<file path="src/rtl/xor_arb_ctrl_if.sv">
// xor_arb_ctrl_if: request/operand/result bundle between clients and xor_arb_ctrl
// res_parity exists only when XOR_ARB_PARITY_EN is defined.
interface xor_arb_ctrl_if #(
  parameter int WIDTH = 8,
  parameter int NREQ  = 4
);
  localparam int IDW = $clog2(NREQ);
  logic [NREQ-1:0]       req;
  logic [NREQ*WIDTH-1:0] a_flat;
  logic [NREQ*WIDTH-1:0] b_flat;
  logic [NREQ-1:0]       gnt;
  logic                  busy;
  logic                  res_valid;
  logic                  res_ready;
  logic [WIDTH-1:0]      res_data;
  logic [IDW-1:0]        res_id;
`ifdef XOR_ARB_PARITY_EN
  logic                  res_parity;
  modport master (output req, a_flat, b_flat, res_ready, input gnt, busy, res_valid, res_data, res_id, res_parity);
  modport slave  (input req, a_flat, b_flat, res_ready, output gnt, busy, res_valid, res_data, res_id, res_parity);
`else
  modport master (output req, a_flat, b_flat, res_ready, input gnt, busy, res_valid, res_data, res_id);
  modport slave  (input req, a_flat, b_flat, res_ready, output gnt, busy, res_valid, res_data, res_id);
`endif
endinterface

</file>
<file path="src/rtl/xor_arb_ctrl.sv">
// xor_arb_ctrl: round-robin arbiter sharing one registered XOR stage among NREQ clients
// Optional even-parity output on the result is enabled by defining XOR_ARB_PARITY_EN.
module xor_arb_ctrl #(
  parameter int WIDTH = 8,
  parameter int NREQ  = 4
) (
  input  logic clk,
  input  logic rst_n,
  xor_arb_ctrl_if.slave bus
);
  localparam int IDW = $clog2(NREQ);
  typedef enum logic [1:0] {IDLE, EXEC, RESP} state_t;
  state_t           state_q, state_d;
  logic [IDW-1:0]   ptr_q, ptr_d, res_id_q, res_id_d, win;
  logic [IDW:0]     pos;
  logic [NREQ-1:0]  gnt_q, gnt_d;
  logic [WIDTH-1:0] a_q, a_d, b_q, b_d, res_data_q, res_data_d;
  logic             res_valid_q, res_valid_d, busy_q, busy_d;
`ifdef XOR_ARB_PARITY_EN
  logic             res_parity_q, res_parity_d;
  assign bus.res_parity = res_parity_q;
`endif
  // Scan offsets high to low so the requester nearest ptr is the final assignment.
  always_comb begin
    win = '0;
    pos = '0;
    for (int k = NREQ - 1; k >= 0; k--) begin
      pos = {1'b0, ptr_q} + (IDW + 1)'(k);
      pos = (pos >= (IDW + 1)'(NREQ)) ? pos - (IDW + 1)'(NREQ) : pos;
      if (bus.req[pos[IDW-1:0]]) win = pos[IDW-1:0];
    end
  end
  always_comb begin
    state_d     = state_q;
    ptr_d       = ptr_q;
    gnt_d       = '0;
    res_valid_d = res_valid_q;
    res_data_d  = res_data_q;
    res_id_d    = res_id_q;
    a_d         = a_q;
    b_d         = b_q;
`ifdef XOR_ARB_PARITY_EN
    res_parity_d = res_parity_q;
`endif
    case (state_q)
      IDLE: if (|bus.req) begin
        state_d  = EXEC;
        a_d      = bus.a_flat[win*WIDTH +: WIDTH];
        b_d      = bus.b_flat[win*WIDTH +: WIDTH];
        gnt_d    = {{(NREQ-1){1'b0}}, 1'b1} << win;
        res_id_d = win;
        ptr_d    = (win == IDW'(NREQ - 1)) ? '0 : win + 1'b1;
      end
      EXEC: begin
        state_d     = RESP;
        res_data_d  = a_q ^ b_q;
        res_valid_d = 1'b1;
`ifdef XOR_ARB_PARITY_EN
        res_parity_d = ^(a_q ^ b_q);
`endif
      end
      RESP: if (bus.res_ready) begin
        state_d     = IDLE;
        res_valid_d = 1'b0;
      end
      default: state_d = IDLE;
    endcase
    busy_d = state_d != IDLE;
  end
  always_ff @(posedge clk) begin
    if (!rst_n) begin
      state_q     <= IDLE;
      ptr_q       <= '0;
      gnt_q       <= '0;
      res_valid_q <= 1'b0;
      res_data_q  <= '0;
      res_id_q    <= '0;
      busy_q      <= 1'b0;
      a_q         <= '0;
      b_q         <= '0;
`ifdef XOR_ARB_PARITY_EN
      res_parity_q <= 1'b0;
`endif
    end else begin
      state_q     <= state_d;
      ptr_q       <= ptr_d;
      gnt_q       <= gnt_d;
      res_valid_q <= res_valid_d;
      res_data_q  <= res_data_d;
      res_id_q    <= res_id_d;
      busy_q      <= busy_d;
      a_q         <= a_d;
      b_q         <= b_d;
`ifdef XOR_ARB_PARITY_EN
      res_parity_q <= res_parity_d;
`endif
    end
  end
  assign bus.gnt       = gnt_q;
  assign bus.busy      = busy_q;
  assign bus.res_valid = res_valid_q;
  assign bus.res_data  = res_data_q;
  assign bus.res_id    = res_id_q;
endmodule

</file>
<file path="src/flat_wrapper.sv">
// flat-port wrapper written by rule: the top's interface ports become plain ports
module xor_arb_ctrl_flat 
#(
  parameter int WIDTH = 8,
  parameter int NREQ  = 4
)
  (clk, rst_n, bus_req, bus_a_flat, bus_b_flat, bus_res_ready, bus_gnt, bus_busy, bus_res_valid, bus_res_data, bus_res_id);
  xor_arb_ctrl_if #(.WIDTH(WIDTH), .NREQ(NREQ)) bus_i ();
  input  logic clk;
  input  logic rst_n;
  input wire logic [$bits(bus_i.req)-1:0] bus_req;
  input wire logic [$bits(bus_i.a_flat)-1:0] bus_a_flat;
  input wire logic [$bits(bus_i.b_flat)-1:0] bus_b_flat;
  input wire logic [$bits(bus_i.res_ready)-1:0] bus_res_ready;
  output wire logic [$bits(bus_i.gnt)-1:0] bus_gnt;
  output wire logic [$bits(bus_i.busy)-1:0] bus_busy;
  output wire logic [$bits(bus_i.res_valid)-1:0] bus_res_valid;
  output wire logic [$bits(bus_i.res_data)-1:0] bus_res_data;
  output wire logic [$bits(bus_i.res_id)-1:0] bus_res_id;
  assign bus_i.req = bus_req;
  assign bus_i.a_flat = bus_a_flat;
  assign bus_i.b_flat = bus_b_flat;
  assign bus_i.res_ready = bus_res_ready;
  assign bus_gnt = bus_i.gnt;
  assign bus_busy = bus_i.busy;
  assign bus_res_valid = bus_i.res_valid;
  assign bus_res_data = bus_i.res_data;
  assign bus_res_id = bus_i.res_id;
  xor_arb_ctrl #(.WIDTH(WIDTH), .NREQ(NREQ)) u_core (.clk(clk), .rst_n(rst_n), .bus(bus_i));
endmodule
</file>
<file path="config.mk">
export PLATFORM = ihp-sg13g2
export DESIGN_NAME = xor_arb_ctrl_flat
export DESIGN_NICKNAME = d
export VERILOG_FILES = /design/src/rtl/xor_arb_ctrl_if.sv /design/src/rtl/xor_arb_ctrl.sv /design/src/flat_wrapper.sv
export SDC_FILE = /design/constraint.sdc
export NUM_CORES = 1
export LEC_CHECK = 0
export ABC_CLOCK_PERIOD_IN_PS = 2900
export BUFFER_PORTS_ARGS = -buffer_cell sg13g2_buf_2
export CAP_MARGIN = 20
export CORE_ASPECT_RATIO = 1.4
export CORE_UTILIZATION = 55
export DETAILED_ROUTE_END_ITERATION = 8
export PLACE_DENSITY = 0.88
export SLEW_MARGIN = 20
export SYNTH_ARGS = -nofsm -noshare
export SYNTH_HDL_FRONTEND = slang
export SYNTH_SLANG_ARGS = --single-unit
</file>
<file path="constraint.sdc">
create_clock -name clk -period 2.9 [get_ports clk]
set_input_delay 0.58 -clock clk [delete_from_list [all_inputs] [get_ports clk]]
set_output_delay 0.58 -clock clk [all_outputs]
set_load 0.01 [all_outputs]
</file>
==> results of run 1 <==
-- worst max-delay path, delay by kind of cell --
family | cells | cell delay, ps
and+or+nand+nor | 1 | 70
muxes | 2 | 330
AOI/OAI and AO/OA | 2 | 500
buffers and inverters | 2 | 390
-- power by group --
part           switching (mW)  internal [mW]  total [mW]
logic                   0.123          0.151       0.274
registers              0.0270          0.765       0.792
clock network           0.113          0.118       0.231
total                   0.263           1.03        1.30
-- area by class of cell --
cell class	count	area [um^2]
Fill cell	318	1776
Clock inverter	4	21.77
Tie cell	36	261.3
Inverter	4	21.77
Timing Repair Buffer	105	919.9
Multi-Input combinational cell	145	1682
Sequential cell	36	1764
Clock buffer	9	130.6
-- kinds of logic after synthesis --
family	synth area share, %
and+or+nand+nor	14.71
other	0.1916
AOI/OAI and AO/OA	9.899
buffers and inverters	8.862
xor gates and xnor gates	3.449
muxes	16.33
DFF	46.56
-- routing by layer --
layer | global-route usage [%] | up-vias | wire length, um
Metal1 | - | 952 | -
Metal2 | 20.68 | 737 | 4359
Metal3 | 11.38 | 49 | 3075
Metal4 | 0 | 4 | 173
Metal5 | 0 | - | 9
-- synthesized netlist by cell type (3+ instances only) --
master,instances
xnor2_1,9
a22oi_1,17
buf_8,6
nor2b_1,3
nand2_1,41
buf_16,3
inv_1,4
buf_1,3
and2_1,13
dfrbpq_1,36
mux2_1,33
a21oi_1,5
o21ai_1,10
-- state kept, by name, indices dropped and copies added, names as in the netlist --
name                  count
u_core.a_q                8
u_core.b_q                8
u_core.bus.busy           1
u_core.bus.gnt            4
u_core.bus.res_data       8
u_core.bus.res_id         2
u_core.bus.res_valid      1
u_core.ptr_q              2
u_core.state_q            2
-- final timing paths --
path | endpoint | slack (ps)
max | u_core.b_q[2]$_SDFFE_PN0P_ | 1140
min | u_core.bus.res_id[1]$_SDFFE_PN0P_ | 310
max reg2reg | u_core.b_q[2]$_SDFFE_PN0P_ | 1290
min reg2reg | u_core.bus.res_id[1]$_SDFFE_PN0P_ | 310
-- through the flow --
step / cell area, um^2 / hold slack (ps)
CTS: 4801 / 315.8
finish: 4801 / 313.7
detailed placement: 4648 / 304.1
floorplan: 4042 / 302.3
global placement: 4648 / 303.8
global route: 4801 / 334.5
==> impl_metrics.toml, run 1 <==
[placed_design]
dp_hpwl_um = 6410
io_buffers = 86
dp.cells = 326
dpl_worst_slack_ps = 884.9
gp_congestion = 0.5791

[setup_path]
cp.required_ps = 3000
cp-end-kind = "flip-flop"
critical_path_arrival_ps = 1870
startpoint = "bus_req[0]"
crit_path_start_kind = "input port"
crit_type = "input port to flip-flop"
slowest_delay_ps = 420
worstPathCellList = "buf_2 -> mux2_1 -> a221oi_1 -> buf_1 -> mux2_1 -> a22oi_1 -> nand2_1"
crit_path_frequent_cell = "mux2_1"
slowest_stage = "a221oi_1"
reg2reg_depth = 6
crit_fanout = 8
reg2reg_from = "u_core.ptr_q[1]$_SDFFE_PN0P_"

[pwr]
ir_worst_vdd_mv = 8.381
leakage_nw = 138.3
p_per_area_mw_per_mm2 = 270.0
p_total_mw = 1.296

[synth]
synthTopCellsByArea = "dfrbpq_1 47%, mux2_1 16%, nand2_1 7.9%"
synth_ff_type = "dfrbpq_1"
seq_area_frac_synth_pct = 46.56
yosysWarnings = 1
ys_ff_latch = 36
avgSynthCellArea_um2 = 19.04
synth_cells = 199
netlist_area_mm2 = 0.003788
synth.top_cell.area_share_pct = 46.56
yosysTopAreaCell = "dfrbpq_1"
yosysUniqueCellTypes = 25

[sta]
fin_crit_ps = 1765
slew_viol_final = 0
final_hold_viol_count = 0
max_slew_margin_pct = 80.15
rsz0062_at_grt = "false"
worstMarginPinSlew_ps = 497.7
setup_violations = 0
fin_crit_sh_pct = 60.84
setup_tns_ps = 0
worst_slack_ps = 1136
fin_worst_skew_ps = 6.230
clock.fmax_mhz = 566.7
drv_fanout = 0

[layout]
synthToLayoutAreaGrowth_pct = 26.72
stdcell_count = 339
layout_common_cells = "87 x buf_2, 41 x nand2_1, 36 x dfrbpq_1, 36 x tiehi, 33 x mux2_1"
layout.nets = 408
layout-drive-gt1-share_pct = 30.68
n_antenna_cell = 0
layout_commonest_cell = "buf_2"
final_util_pct = 72.99

[floorplan]
die_w_um = 105.1
die_h_um = 133.2
taps = 0
start_util_pct = 57.60
io_pins = 87
rows = 25
die_area_mm2 = 0.01401
coreArea_mm2 = 0.006577

[clock_tree]
hold_buffers = 0
cts_htree_levels = 3
cts_tree = "done"
cts_root_buf = "buf_4"
post_cts_resized = 0
cts_buffers = 9
cts_setup_buffers = 0
clk_pin_slew_worst_paths_ps = 40
clk_latency_ps = 220
clk_path_buf_depth = 2
cts.sinks = 36

[global_route]
antenna_found_initial = 0
first_global_vias = 1812
grt_pass1_wl_um = 11510
grt_max_degree = 9
overflow = 0
track_usage_pct = 7.746

[worst_hold_path]
hold_class = "flip-flop to flip-flop"
hold_depth = 1
worstHoldStart = "u_core.bus.res_id[1]$_SDFFE_PN0P_"

[detailed_routing]
vias = 1742
post-route-drc-count = 0
dr.pass1.iters = 4
detail-route-antenna-nets = 0
vias_per_cell = 5.139
wl_um = 7617
wl_per_cell_um = 22.47
drtIter0Drc = 110

[flow_run]
maxCapViolations = 0

[status]
status = "finished clean"
(Power assumes the default switching activity.)
==> run 2, diff against run 1 <==
--- a/config.mk
+++ b/config.mk
@@ -5,13 +5,13 @@
 export SDC_FILE = /design/constraint.sdc
 export NUM_CORES = 1
 export LEC_CHECK = 0
-export ABC_CLOCK_PERIOD_IN_PS = 2900
+export ABC_CLOCK_PERIOD_IN_PS = 1770
 export BUFFER_PORTS_ARGS = -buffer_cell sg13g2_buf_2
 export CAP_MARGIN = 20
 export CORE_ASPECT_RATIO = 1.4
-export CORE_UTILIZATION = 55
+export CORE_UTILIZATION = 51
 export DETAILED_ROUTE_END_ITERATION = 8
-export PLACE_DENSITY = 0.88
+export PLACE_DENSITY = 0.82
 export SLEW_MARGIN = 20
 export SYNTH_ARGS = -nofsm -noshare
 export SYNTH_HDL_FRONTEND = slang
==> constraint.sdc (replaced) <==
create_clock -name clk -period 1.77 [get_ports clk]
set_input_delay 0.354 -clock clk [delete_from_list [all_inputs] [get_ports clk]]
set_output_delay 0.354 -clock clk [all_outputs]
set_load 0.01 [all_outputs]
==> run 2 against run 1 <==
  * Critical path depth is the same
  * Sequential share of layout area grew 0.070 points
  * Register-to-register slack worse by 940 ps
  * Sequential power rose by 64%
==> impl_metrics.toml, run 2 (synthesis gave the netlist of run 1 again) <==
[status]
status = "finished clean"

[pwr]
power_frac_comb_pct = 21.0
p_switching_mw = 0.4220
intPower_mw = 1.693
sw_frac_of_total_pct = 19.95
leakage_nw = 172.3
p_total_mw = 2.115
p_per_area_mw_per_mm2 = 441.5
clockPowerShare_pct = 17.7
power_frac_seq_pct = 61.4
ir_worst_vdd_mv = 7.697

[clock_tree]
post_cts_resized = 0
cts_htree_levels = 3
clk_latency_ps = 220
cts_buffers = 9
cts_setup_buffers = 0
cts_root_buf = "buf_4"
clk_path_buf_depth = 2
clk_pin_slew_worst_paths_ps = 40
hold_buffers = 0
cts.sinks = 36
cts_tree = "done"

[placed_design]
io_buffers = 86
dp.cells = 324
gp_congestion = 0.5470
dpl_worst_slack_ps = 172.2
dp_hpwl_um = 6139

[setup_path]
reg2reg_depth = 7
cp.required_ps = 1870
crit_path_frequent_cell = "mux2_1"
reg2reg_from = "u_core.ptr_q[1]$_SDFFE_PN0P_"
worstPathCellList = "mux2_1 -> a221oi_1 -> buf_2 -> buf_1 -> mux2_1 -> a22oi_1 -> nand2_1"
slowest_delay_ps = 220
crit_path_start_kind = "flip-flop"
rrSetupSlack_ps = 350
cp-end-kind = "flip-flop"
rr_endpoint = "u_core.b_q[2]$_SDFFE_PN0P_"
critical_path_arrival_ps = 1530
crit_fanout = 7
crit_type = "flip-flop to flip-flop"
slowest_stage = "dfrbpq_1"

[worst_hold_path]
hold_class = "flip-flop to flip-flop"
hold_path_end = "u_core.bus.res_id[1]$_SDFFE_PN0P_"
worstHoldStart = "u_core.bus.res_id[1]$_SDFFE_PN0P_"
hold_depth = 1

[sta]
worst_slack_ps = 345.6
fin_crit_sh_pct = 80.47
fin_worst_skew_ps = 3.684
clock.fmax_mhz = 702.1
setup_violations = 0
slew_viol_final = 0
rsz0062_at_grt = "false"
worstMarginPinSlew_ps = 237.9
fin_crit_ps = 1424
max_slew_margin_pct = 90.51
setup_tns_ps = 0
hold_ws_ps = 328.9
final_hold_viol_count = 0
drv_fanout = 0

[global_route]
first_global_vias = 1855
antenna_found_initial = 0
grt_max_degree = 9
grt_pass1_wl_um = 11410
track_usage_pct = 7.178
overflow = 0

[flow_run]
maxCapViolations = 0

[layout]
stdcell_count = 337
layout-drive-gt1-share_pct = 31.75
layout_common_cells = "90 x buf_2, 41 x nand2_1, 36 x dfrbpq_1, 36 x tiehi, 33 x mux2_1"
layout_commonest_cell = "buf_2"
n_antenna_cell = 0
layout.nets = 406
synthToLayoutAreaGrowth_pct = 26.48

[floorplan]
die_area_mm2 = 0.01477
die_w_um = 107.8
io_pins = 87
start_util_pct = 53.18
die_h_um = 137.0
rows = 26
taps = 0
coreArea_mm2 = 0.007123

[detailed_routing]
vias_per_cell = 5.053
vias = 1703
drtIter0Drc = 106
top_layer = "Metal4"
wl_metal4_um = 101
post-route-drc-count = 0
drt-metal2-wl_um = 4234
wl_per_cell_um = 22.02
wl_metal3_um = 3087
dr.pass1.iters = 6
detail-route-antenna-nets = 0
wl_um = 7422
## run 2: changes by cell type in the layout (fill, tap and decap cells not counted), sizes merged
cell,before,now
buf,114,112
## run 2: layout make-up
type | instances | area [um^2]
repair buffers | 103 | 910.8
fillers | 375 | 2332
tie cells | 36 | 261.3
inverters | 4 | 21.77
clock buffers | 9 | 130.6
flip-flops and latches | 36 | 1764
multi-input cells | 145 | 1682
clock inverters | 4 | 21.77
## run 2: how the worst max path moves through the flow
stage | start | end | slack [ps]
floorplan | bus_req[0] | u_core.a_q[1]$_SDFFE_PN0P_ | 550
global placement | bus_req[0] | u_core.a_q[5]$_SDFFE_PN0P_ | 200
detailed placement | bus_req[0] | u_core.a_q[5]$_SDFFE_PN0P_ | 170
CTS | u_core.ptr_q[1]$_SDFFE_PN0P_ | u_core.b_q[2]$_SDFFE_PN0P_ | 320
global route | u_core.ptr_q[1]$_SDFFE_PN0P_ | u_core.a_q[0]$_SDFFE_PN0P_ | 240
finish | u_core.ptr_q[1]$_SDFFE_PN0P_ | u_core.b_q[2]$_SDFFE_PN0P_ | 350
## run 2: per-stage QoR
stage          cell area (um^2)  util (%)
2_1_floorplan              4042         -
3_3_place_gp               4639     65.13
3_5_place_dp               4639     65.13
4_1_cts                    4792     67.27
5_1_grt                    4792     67.27
6_report                   4792     67.27
## run 2: routing by layer
layer,GRT usage (%),up-vias
Metal1,-,950
Metal2,17.99,731
Metal3,11.24,22
Metal4,0,0
Metal5,0,-
## run 2: worst max-delay path, delay by kind of cell, from the launching register on
| family | cells | cell delay [ps] |
|---|---|---|
| DFF | 1 | 220 |
| and+or+nand+nor | 1 | 70 |
| muxes | 2 | 380 |
| AOI/OAI and AO/OA | 2 | 270 |
| buffers and inverters | 2 | 370 |
## run 2: power groups by stage
stage,clock (mW),sequential (mW),combinational [mW]
after detailed placement,0,1.31,0.444
after global routing,0.423,1.31,0.489
after floorplan,0,1.31,0.375
after global placement,0,1.31,0.434
final,0.373,1.30,0.444
after CTS,0.388,1.30,0.446
==> run 3, diff against run 2 <==
--- a/config.mk
+++ b/config.mk
@@ -5,11 +5,12 @@
 export SDC_FILE = /design/constraint.sdc
 export NUM_CORES = 1
 export LEC_CHECK = 0
-export ABC_CLOCK_PERIOD_IN_PS = 1770
+export ABC_AREA = 1
+export ABC_CLOCK_PERIOD_IN_PS = 1400
 export BUFFER_PORTS_ARGS = -buffer_cell sg13g2_buf_2
 export CAP_MARGIN = 20
 export CORE_ASPECT_RATIO = 1.4
-export CORE_UTILIZATION = 51
+export CORE_UTILIZATION = 52
 export DETAILED_ROUTE_END_ITERATION = 8
 export PLACE_DENSITY = 0.82
 export SLEW_MARGIN = 20
==> constraint.sdc (replaced) <==
create_clock -name clk -period 1.4 [get_ports clk]
set_input_delay 0.28 -clock clk [delete_from_list [all_inputs] [get_ports clk]]
set_output_delay 0.28 -clock clk [all_outputs]
set_load 0.01 [all_outputs]
==> run 3 against run 2 <==
  * Setup slack got worse by 250 ps
  * Highest routed layer unchanged
  * Non-clock buffer count increased by 26
  * Critical endpoint is now u_core.ptr_q[1]$_SDFFE_PN0P_
  * Core utilization grew 6.1 points
  * Total power rose by 120%
  * Cell count increased by 36%
  * Critical path depth up 6
  * Via count up 36%
==> impl_metrics.toml, run 3 <==
[status]
status = "finished clean"

[layout]
layout_commonest_cell = "buf_2"
n_antenna_cell = 0
final_util_pct = 73.42
layout-drive-gt1-share_pct = 33.77
layout.nets = 528
synthToLayoutAreaGrowth_pct = 33.85
layout_common_cells = "90 x buf_2, 64 x nand3_1, 49 x nand2_1"
stdcell_count = 459

[clock_tree]
hold_buffers = 0
clk_path_buf_depth = 2
cts_htree_levels = 3
cts_tree = "done"
clk_pin_slew_worst_paths_ps = 40
cts_buffers = 9
clk_latency_ps = 210
cts_root_buf = "buf_4"
cts.sinks = 36

[pwr]
leakage_nw = 162.3
ir_worst_vdd_mv = 10.04
p_per_area_mw_per_mm2 = 810.4
p_total_mw = 4.605

[detailed_routing]
vias = 2318
drtIter0Drc = 163
dr.pass1.iters = 4
detail-route-antenna-nets = 0
wl_metal3_um = 3398
vias_per_cell = 5.050
wl_um = 9361
wl_per_cell_um = 20.39
drt-metal2-wl_um = 5694
post-route-drc-count = 0
wl_metal4_um = 268

[global_route]
track_usage_pct = 8.482
overflow = 0
grt_max_degree = 9
antenna_found_initial = 0
first_global_vias = 2383
grt_pass1_wl_um = 14720

[synth]
seq_area_frac_synth_pct = 41.54
synthTopCellsByArea = "dfrbpq_1 42%, nand3_1 14%, nand2_1 8.5%"
yosysTopAreaCell = "dfrbpq_1"
synth_cells = 297
netlist_area_mm2 = 0.004246
ys_ff_latch = 36
synth_ff_type = "dfrbpq_1"
yosysWarnings = 1
synth_common_cells = "64 x nand3_1, 50 x nand2_1, 36 x dfrbpq_1"
avgSynthCellArea_um2 = 14.30
synth_most_common_cell = "nand3_1"
synth.top_cell.area_share_pct = 41.54
yosysUniqueCellTypes = 25

[sta]
clock.fmax_mhz = 765.8
fin_crit_ps = 1306
max_slew_margin_pct = 88.76
worstMarginPinSlew_ps = 281.8
fin_crit_sh_pct = 93.28
worst_slack_ps = 94.15
setup_tns_ps = 0
slew_viol_final = 0
final_hold_viol_count = 0
rsz0062_at_grt = "true"
setup_violations = 0
fin_worst_skew_ps = 2.286
drv_fanout = 0

[setup_path]
crit_path_start_kind = "flip-flop"
cp_num_cells = 13
cp_num_buf_inv = 6
worstPathCellList = "buf_8 -> buf_1 -> buf_1 -> nand2_2 -> nand2_2 -> nand2_2 -> nand3_1 -> nand2_2 -> buf_8 -> buf_16 -> buf_2 -> nor2_2 -> nand2b_1"
critical_path_arrival_ps = 1400
crit_path_frequent_cell = "nand2_2"
cp_top_family = "buffers and inverters"
slowest_delay_ps = 190
crit_type = "flip-flop to flip-flop"
cp.required_ps = 1500
reg2reg_depth = 13
crit_fanout = 8
slowest_stage = "dfrbpq_1"
cp-end-kind = "flip-flop"

[placed_design]
dp_hpwl_um = 7843
dpl_worst_slack_ps = -15.13
io_buffers = 86
dp.cells = 441
gp_congestion = 0.5218

[worst_hold_path]
hold_class = "input port to flip-flop"
hold_depth = 3

[floorplan]
coreArea_mm2 = 0.007740
io_pins = 87
rows = 27
taps = 0
die_h_um = 141.9
die_area_mm2 = 0.01580
start_util_pct = 54.85
die_w_um = 111.4

[flow_run]
maxCapViolations = 0
-- run 3: cell count changes after synthesis, sizes merged, moves of 11 or more --
cell,previous run,this run
a22oi,17,0
and2,14,0
inv,4,15
mux2,34,0
nand2,41,83
nand2b,2,29
nand3,0,64
nor2,1,14
-- run 3: worst reg2reg max path: stages (launching register included) --
cell and delay [ps]:
dfrbpq_1 190, buf_8 90, buf_1 80, buf_1 80
nand2_2 50, nand2_2 30, nand2_2 50, nand3_1 70
nand2_2 130, buf_8 130, buf_16 80, buf_2 80
nor2_2 60, nand2b_1 70
-- run 3: power by group --
part / internal (mW) / switching, mW / total (mW)
registers: 1.80 / 0.105 / 1.91
logic: 1.08 / 1.15 / 2.23
clock network: 0.244 / 0.220 / 0.464
-- run 3: final timing paths --
kind | from | to | slack (ps)
max | u_core.ptr_q[1]$_SDFFE_PN0P_ | u_core.ptr_q[1]$_SDFFE_PN0P_ | 90
max reg2reg | u_core.ptr_q[1]$_SDFFE_PN0P_ | u_core.ptr_q[1]$_SDFFE_PN0P_ | 90
min reg2reg | u_core.a_q[0]$_SDFFE_PN0P_ | u_core.a_q[0]$_SDFFE_PN0P_ | 300
min | rst_n | u_core.bus.busy$_SDFF_PN0_ | 300
-- run 3: per-layer routing --
layer,track usage (%),share of wire (%),vias up
Metal5,0,0,-
Metal4,0.09217,2.9,0
Metal3,10.85,36,50
Metal2,24.88,61,978
Metal1,-,-,1290
-- run 3: kinds of logic after synthesis --
group,synth area share (%)
xor+xnor,2.735
flops,41.54
other cells,0.1709
simple gates,40.85
buf+inv,8.846
compound gates,5.855
-- run 3: timing repair --
item	4_1_cts	5_1_grt
setup buffers	0	5
gates resized for setup	0	13
hold endpoints to repair	0	0
setup endpoints to repair	0	16
-- run 3: area by class of cell --
type	count	area [um^2]
Clock buffer	9	130.6
Inverter	15	114.3
Sequential cell	36	1765
Multi-Input combinational cell	230	2107
Tie cell	36	261.3
Timing Repair Buffer	129	1283
Fill cell	396	2058
Clock inverter	4	21.77
-- run 3: stage by stage --
| stage | hold WS, ps | instance area, um^2 |
|---|---|---|
| 2_1_floorplan | 279.6 | 4500 |
| 3_3_place_gp | 290.3 | 5407 |
| 3_5_place_dp | 295.0 | 5407 |
| 4_1_cts | 285.0 | 5559 |
| 5_1_grt | 291.0 | 5683 |
| 6_report | 298.8 | 5683 |
